[src/rtl/fpu_scoreboard.sv]
// Register-write scoreboard: tracks in-flight writes per file/register and derives decode stall,
// bypass hits and writeback strobes. Same-cycle bypass of completing writes is enabled by `BYPASS_EN.
module fpu_scoreboard #(
  parameter  int NREG   = 32,
  parameter  int NFILE  = 2,
  parameter  int NSRC   = 3,
  parameter  int MAXLAT = 15,
  localparam int RW     = $clog2(NREG),
  localparam int FW     = (NFILE > 1) ? $clog2(NFILE) : 1,
  localparam int LW     = $clog2(MAXLAT + 1)
) (
  input  logic                clk,
  input  logic                reset,
  input  logic [NSRC-1:0]     src_valid,
  input  logic [NSRC*FW-1:0]  src_file,
  input  logic [NSRC*RW-1:0]  src_reg,
  input  logic                issue_valid,
  input  logic [FW-1:0]       issue_file,
  input  logic [RW-1:0]       issue_reg,
  input  logic [LW-1:0]       issue_lat,
  output logic                stall,
  output logic [NSRC-1:0]     fwd_hit,
  output logic [NFILE-1:0]    wb_valid,
  output logic [NFILE*RW-1:0] wb_reg,
  output logic                busy_any
);

  logic [LW-1:0]     cnt_q  [NFILE][NREG];
  logic [LW-1:0]     cnt_d  [NFILE][NREG];
  logic [MAXLAT-1:0] resv_q [NFILE];
  logic [MAXLAT-1:0] resv_d [NFILE];

  logic [LW-1:0]     eff_lat;
  logic [MAXLAT-1:0] resv_shift;
  logic              issue_track;
  logic              waw_haz;
  logic              port_haz;
  logic              src_haz;
  logic              accept;
  logic [FW-1:0]     sf;
  logic [RW-1:0]     sr;
  logic [LW-1:0]     sc;

  function automatic logic file_ok(input logic [FW-1:0] f);
    return 32'(f) < 32'(NFILE);
  endfunction

  function automatic logic is_zero_reg(input logic [FW-1:0] f, input logic [RW-1:0] r);
    return (f == '0) && (r == '0);
  endfunction

  // Hazard evaluation, all against pre-update state.
  always_comb begin
    eff_lat = issue_lat;
    if (issue_lat == '0) begin
      eff_lat = LW'(1);
    end else if (32'(issue_lat) > 32'(MAXLAT)) begin
      eff_lat = LW'(MAXLAT);
    end

    issue_track = issue_valid && file_ok(issue_file) && !is_zero_reg(issue_file, issue_reg);
    // The new write lands in the post-shift window, so compare against the shifted vector.
    resv_shift  = resv_q[issue_file] >> 1;
    waw_haz     = issue_track && (cnt_q[issue_file][issue_reg] > eff_lat);
    port_haz    = issue_track && resv_shift[eff_lat - LW'(1)];

    src_haz = 1'b0;
    fwd_hit = '0;
    sf      = '0;
    sr      = '0;
    sc      = '0;
    for (int i = 0; i < NSRC; i++) begin
      sf = src_file[i*FW +: FW];
      sr = src_reg[i*RW +: RW];
      sc = cnt_q[sf][sr];
      if (src_valid[i] && file_ok(sf) && !is_zero_reg(sf, sr) && (sc != '0)) begin
`ifdef BYPASS_EN
        if (sc == LW'(1)) begin
          fwd_hit[i] = 1'b1;
        end else begin
          src_haz = 1'b1;
        end
`else
        src_haz = 1'b1;
`endif
      end
    end

    stall  = src_haz || waw_haz || port_haz;
    accept = issue_track && !stall;
  end

  always_comb begin
    busy_any = 1'b0;
    wb_valid = '0;
    wb_reg   = '0;
    for (int f = 0; f < NFILE; f++) begin
      resv_d[f] = resv_q[f] >> 1;
      for (int r = 0; r < NREG; r++) begin
        cnt_d[f][r] = cnt_q[f][r];
        if (cnt_q[f][r] != '0) begin
          cnt_d[f][r] = cnt_q[f][r] - LW'(1);
          busy_any    = 1'b1;
        end
        if (cnt_q[f][r] == LW'(1)) begin
          wb_valid[f]           = 1'b1;
          wb_reg[f*RW +: RW]    = RW'(r);
        end
      end
    end
    // A fresh issue overrides the entry's decrement; a completing old write still strobes above.
    if (accept) begin
      cnt_d[issue_file][issue_reg]           = eff_lat;
      resv_d[issue_file][eff_lat - LW'(1)]   = 1'b1;
    end
  end

  always_ff @(posedge clk or posedge reset) begin
    if (reset) begin
      cnt_q  <= '{default: '0};
      resv_q <= '{default: '0};
    end else begin
      cnt_q  <= cnt_d;
      resv_q <= resv_d;
    end
  end

endmodule

[config.mk]
export PLATFORM = ihp-sg13g2
export DESIGN_NAME = fpu_scoreboard
export DESIGN_NICKNAME = d
export VERILOG_FILES = /design/src/rtl/fpu_scoreboard.sv
export SDC_FILE = /design/constraint.sdc
export NUM_CORES = 1
export LEC_CHECK = 0
export BUFFER_PORTS_ARGS = -buffer_cell sg13g2_buf_2
export CORE_MARGIN = 22
export CORE_UTILIZATION = 58
export DETAILED_ROUTE_END_ITERATION = 12
export HOLD_SLACK_MARGIN = 0.06
export MAX_ROUTING_LAYER = Metal4
export PLACE_DENSITY = 0.82
export REMOVE_ABC_BUFFERS = 1
export SETUP_SLACK_MARGIN = 0.15
export SKIP_LAST_GASP = 1
export SLEW_MARGIN = 20
export SYNTH_ARGS = -nofsm -noshare
export SYNTH_HDL_FRONTEND = slang
export SYNTH_SLANG_ARGS = --single-unit
export TNS_END_PERCENT = 50
[constraint.sdc]
create_clock -name clk -period 5.1 [get_ports clk]
set_input_delay 0 -clock clk [delete_from_list [all_inputs] [get_ports clk]]
set_output_delay 0 -clock clk [all_outputs]
set_load 0.01 [all_outputs]
==> results of run 1 <==
==> state kept, by name (all words and copies together), names as in the netlist <==
signal / flops
cnt_q: 256
resv_q: 28
==> stage by stage <==
stage | power (mW) | hold WS (ns) | cells
final | 6.46 | 0.0757 | 2502
after global routing | 6.63 | 0.0804 | 2502
after CTS | 6.42 | 0.0781 | 2502
after detailed placement | 4.48 | 0.239 | 2449
after global placement | 4.45 | 0.247 | 2449
after floorplan | 4.04 | 0.0938 | 2185
==> worst paths after layout <==
path | cells after the start | end | slack (ns)
worst max-delay path | 15 | cnt_q[134] | 1.82
worst min-delay path | 3 | resv_q[14] | 0.08
worst max register to register | 13 | cnt_q[161] | 1.91
worst min register to register | 1 | resv_q[19] | 0.27
max in group asynchronous | 9 | cnt_q[125] | 3.19
min in group asynchronous | 3 | cnt_q[182] | 0.40
==> critical path, stage by stage <==
cell	delay [ns]
buf_2	0.14
buf_1	0.27
buf_1	0.25
buf_1	0.33
mux4_1	0.35
nand3_1	0.07
nand4_1	0.15
nor2_1	0.19
a221oi_1	0.13
nor2b_1	0.08
nand3_1	0.39
buf_1	0.35
buf_1	0.27
nor3_2	0.27
mux2_1	0.23
==> power breakdown <==
| part | internal (mW) | switching [mW] | total, mW |
|---|---|---|---|
| logic | 0.510 | 0.741 | 1.25 |
| registers | 3.15 | 0.102 | 3.26 |
| clock network | 1.27 | 0.686 | 1.95 |
==> cell type report <==
| class | instances | area (µm²) | area share |
|---|---|---|---|
| tie cells | 3 | 21.8 | 0.000522 |
| repair buffers | 267 | 2060 | 0.0493 |
| clock buffers | 49 | 2030 | 0.0486 |
| flip-flops and latches | 284 | 13900 | 0.333 |
| multi-input cells | 1856 | 23500 | 0.562 |
| inverters | 42 | 236 | 0.00565 |
| clock inverters | 1 | 10.9 | 0.000261 |
==> cell families (layout without fill, tap and decap cells) <==
logic type / after synthesis / after routing / share of synthesized area
compound gates: 282 / 282 / 0.0703
xor+xnor: 2 / 2 / 0.000687
buf+inv: 481 / 359 / 0.115
flops: 284 / 284 / 0.329
mux: 438 / 438 / 0.220
other cells: 1 / 3 / 0.000172
simple gates: 1134 / 1134 / 0.264
==> layer usage <==
| metal | vias up | GRT usage | wire length, µm | share of wire |
|---|---|---|---|---|
| Metal3 | 1448 | 0.189 | 42100 | 0.43 |
| Metal2 | 9625 | 0.306 | 44200 | 0.45 |
| Metal1 | 9198 | - | - | - |
| Metal5 | - | - | 0 | 0 |
| Metal4 | 0 | 0.0268 | 12300 | 0.12 |
==> cells in the final DEF, fill, tap and decap left out, drive strengths merged <==
cell type,n
and3,6
nand4,65
a221oi,19
nor2b,135
buf,313
and2,32
nor3,206
mux4,68
nor4,80
nand2,198
or4,25
dlygate4sd3,3
o21ai,125
or3,4
a22oi,37
and4,10
a21o,67
nor2,199
a21oi,34
or2,20
xor2,2
inv,43
dfrbpq,284
tielo,3
nand3,82
mux2,370
nand2b,35
nand3b,37
==> impl_metrics.tcl, run 1 <==
set metrics [dict create \
    fin_crit_ns 3.28 \
    antenna_found_initial 0 \
    drc 0 \
    synth_commonest_cells "mux2_1 (370), dfrbpq_1 (284), nand2_1 (198), nor2_1 (198), buf_1 (167)" \
    cts_root_buffer "buf_8" \
    place_hpwl_mm 77.3 \
    diodes 0 \
    yosysTopAreaCellShare 0.329 \
    yosysMostFrequentCell "mux2_1" \
    dpl-instance-area_mm2 0.0396 \
    postCtsHoldBufs 3 \
    worst_pin_slew_ns 1.03 \
    rsz0062_at_grt "false" \
    dieArea_mm2 0.0985 \
    place_ws_ns 1.58 \
    yosysWarnings 1 \
    grt_max_degree 9 \
    drt_wl_total_mm 98.7 \
    path_clk_slew_ns 0.03 \
    port_buffers 47 \
    skew_ns 0.0128 \
    syn-instance-count 2622 \
    track_usage 0.175 \
    dieWidth_um 314 \
    htree_levels 3 \
    syn_area_mm2 0.0422 \
    drv_cap 0 \
    fmax_mhz 305 \
    seq_area_frac_synth 0.329 \
    power.density_mw_per_mm2 155 \
    drv_fanout 0 \
    clock_sinks 284 \
    first_iter_violations 2151 \
    slew_headroom 0.590 \
    worstPathRequired_ns 5.29 \
    critPathMaxFanout 8 \
    viasPerCell 8.10 \
    criticalPathCategory "input pin to flip-flop" \
    syn_to_final_growth_pct -1.22 \
    gr-total-overflow 0 \
    fin_nets 2533 \
    post_cts_resized 0 \
    grt_first_pass_wirelength_mm 145 \
    outcome "completed" \
    regToRegStartpoint "cnt_q[118]" \
    yosysTopAreaCell "dfrbpq_1" \
    setup_viol_count_final 0 \
    std_cell_rows 71 \
    clk_latency_ns 0.32 \
    io_pins 51 \
    cts_setup_buffers 0 \
    die_h_um 314 \
    wl_per_cell_um 39.4 \
    place_congestion 0.829 \
    cts_tree "built" \
    first_global_vias 18831 \
    vias 20271 \
    synthTopCellsByArea "dfrbpq_1 (33%), mux2_1 (16%), mux4_1 (6.1%)" \
    cp-startpoint "issue_reg[1]" \
    ant_nets 0 \
    cp.arrival_ns 3.47 \
    start_kind "input pin" \
    synth-seq-cells 284 \
    end_kind "flip-flop" \
    dr.pass1.iters 6 \
    syn_area_per_cell_um2 16.1 \
    taps 0 \
    drive_above_1_share 0.0855 \
    drv_slew 0 \
    hp-start "issue_lat[1]" \
    min_path_type "input pin to flip-flop" \
    finalInstanceArea_mm2 0.0417 \
    ys_types 35 \
    finalCritPeriodShare 0.643 \
    power.leakage_nw 2170 \
    timing.final.ws_setup_ns 1.82 \
    core_area_mm2 0.0724 \
    tns_ns 0 \
    fill_cells 3712 \
    final_util 0.576 \
    cts_buffers 45 \
    cts_max_path_buffers 3 \
    start_util 0.584 \
    ir_drop_v 0.00221 \
    ys.flop_type "dfrbpq_1" \
    hold_violations 0 \
]
Power figures use the tool's default switching activity.
==> run 2, diff against run 1 <==
- CORE_UTILIZATION: 58 -> 60
- PLACE_DENSITY: 0.82 -> 0.81
- clock period: 5.1 -> 3.2 ns (I/O delays scaled with it)
==> impl_metrics.tcl, run 2 (synthesis gave the netlist of run 1 again) <==
set metrics [dict create \
    dr.pass1.iters 9 \
    drv_fanout 0 \
    wl_per_cell_um 39.0 \
    cts_root_buffer "buf_8" \
    vias 20313 \
    fmax_mhz 349 \
    p_clk_frac 0.301 \
    switching_share 0.237 \
    track_usage 0.183 \
    worstPathRequired_ns 3.39 \
    clock_sinks 284 \
    syn_to_final_growth_pct -0.464 \
    finalCritPeriodShare 0.897 \
    p_switching_mw 2.44 \
    skew_ns 0.0107 \
    first_global_vias 19127 \
    tns_ns 0 \
    metal4_length_mm 10.8 \
    diodes 0 \
    largest_register_ffs 256 \
    first_iter_violations 1980 \
    worst_pin_slew_ns 0.638 \
    drv_cap 0 \
    ir_drop_v 0.00365 \
    viasPerCell 8.03 \
    power.leakage_nw 2020 \
    rsz0062_at_grt "false" \
    die_h_um 309 \
    seq_power_share 0.504 \
    cts_max_path_buffers 3 \
    cts_buffers 45 \
    cts_tree "built" \
    path_clk_slew_ns 0.03 \
    ant_nets 0 \
    reg_top3 "cnt_q (256), resv_q (28)" \
    io_pins 51 \
    grt_max_degree 9 \
    critPathMaxFanout 8 \
    place_congestion 0.836 \
    hold_violations 0 \
    core_area_mm2 0.0701 \
    outcome "completed" \
    criticalPathCategory "flip-flop to flip-flop" \
    drive_above_1_share 0.0948 \
    cp.arrival_ns 3.06 \
    mostFrequentLayoutCells "mux2_1 (370), dfrbpq_1 (284), buf_1 (220)" \
    cts_setup_buffers 0 \
    fin_nets 2562 \
    place_hpwl_mm 77.9 \
    wl_metal2_mm 45.4 \
    p_int_mw 7.88 \
    dieWidth_um 309 \
    start_kind "flip-flop" \
    power.density_mw_per_mm2 245 \
    grt_first_pass_wirelength_mm 147 \
    setup_viol_count_final 0 \
    clk_latency_ns 0.32 \
    dieArea_mm2 0.0957 \
    totalPowerFinal_mw 10.3 \
    start_util 0.603 \
    slew_headroom 0.745 \
    taps 0 \
    std_cell_rows 70 \
    dpl-instance-area_mm2 0.0400 \
    final_common_cell "mux2_1" \
    htree_levels 3 \
    drv_slew 0 \
    drt_wl_total_mm 98.8 \
    wl_metal3_mm 42.6 \
    drc 0 \
    pwr-share-comb 0.195 \
    antenna_found_initial 0 \
    fin_crit_ns 2.87 \
    end_kind "flip-flop" \
    gr-total-overflow 0 \
    final_util 0.600 \
    whs_ns 0.150 \
    port_buffers 47 \
    finalInstanceArea_mm2 0.0421 \
    min_path_type "input pin to flip-flop" \
    top_register "cnt_q" \
]
[run 2: changes by cell type in the layout (fill, tap and decap cells not counted)]
cell and change:
buf_1 +4, buf_2 +20, buf_4 +2, buf_8 +4
dlygate4sd3_1 -1
[run 2: path summary, 6_finish.rpt]
kind,start,end,slack [ns],depth (start not counted)
min reg2reg,resv_q[24],resv_q[23],0.28,1
min,issue_lat[1],cnt_q[245],0.15,3
max reg2reg,cnt_q[4],cnt_q[137],0.33,11
min in group asynchronous,reset,cnt_q[216],0.42,3
max in group asynchronous,reset,cnt_q[32],1.70,7
max,cnt_q[4],cnt_q[137],0.33,11
[run 2: critical path, cell delays in order (launching register included)]
cell,delay [ns]
dfrbpq_1,0.27
nor4_2,0.37
mux4_1,0.28
mux4_1,0.20
nand2b_1,0.09
o21ai_1,0.11
a22oi_1,0.35
buf_4,0.24
buf_1,0.17
nand4_1,0.18
nor3_2,0.26
mux2_1,0.23
[run 2: per-layer routing]
metal | up-vias | part of all wire | track usage
Metal3 | 1380 | 0.43 | 0.200
Metal5 | - | 0 | -
Metal2 | 9673 | 0.46 | 0.326
Metal4 | 0 | 0.11 | 0.0173
Metal1 | 9260 | - | -
[run 2: power groups by stage]
stage	sequential (mW)	clock [mW]	combinational, mW
floorplan	5.25	0	1.18
detailed placement	5.23	0	1.95
global route	5.21	3.22	2.14
CTS	5.19	3.10	1.97
global placement	5.22	0	1.92
finish	5.20	3.11	2.02
[run 2: what timing repair did]
| action | 4_1_cts | 5_1_grt |
|---|---|---|
| hold buffers | 2 | 0 |
| hold endpoints to repair | 2 | 0 |
| endpoints found under the setup margin | 0 | 0 |
| resized for setup | 0 | 0 |
[run 2: area by class of cell]
class	instances	area, µm²
clock buffers	49	2030
clock inverters	1	10.9
fillers	3490	28100
inverters	42	236
multi-input cells	1856	23500
flip-flops and latches	284	13900
tie cells	3	21.8
repair buffers	296	2380
[run 2: metrics by stage]
stage / std cells / setup WS, ns
floorplan: 2185 / -2.26
global placement: 2479 / 0.544
detailed placement: 2479 / 0.473
CTS: 2531 / 0.418
global route: 2531 / 0.226
finish: 2531 / 0.331
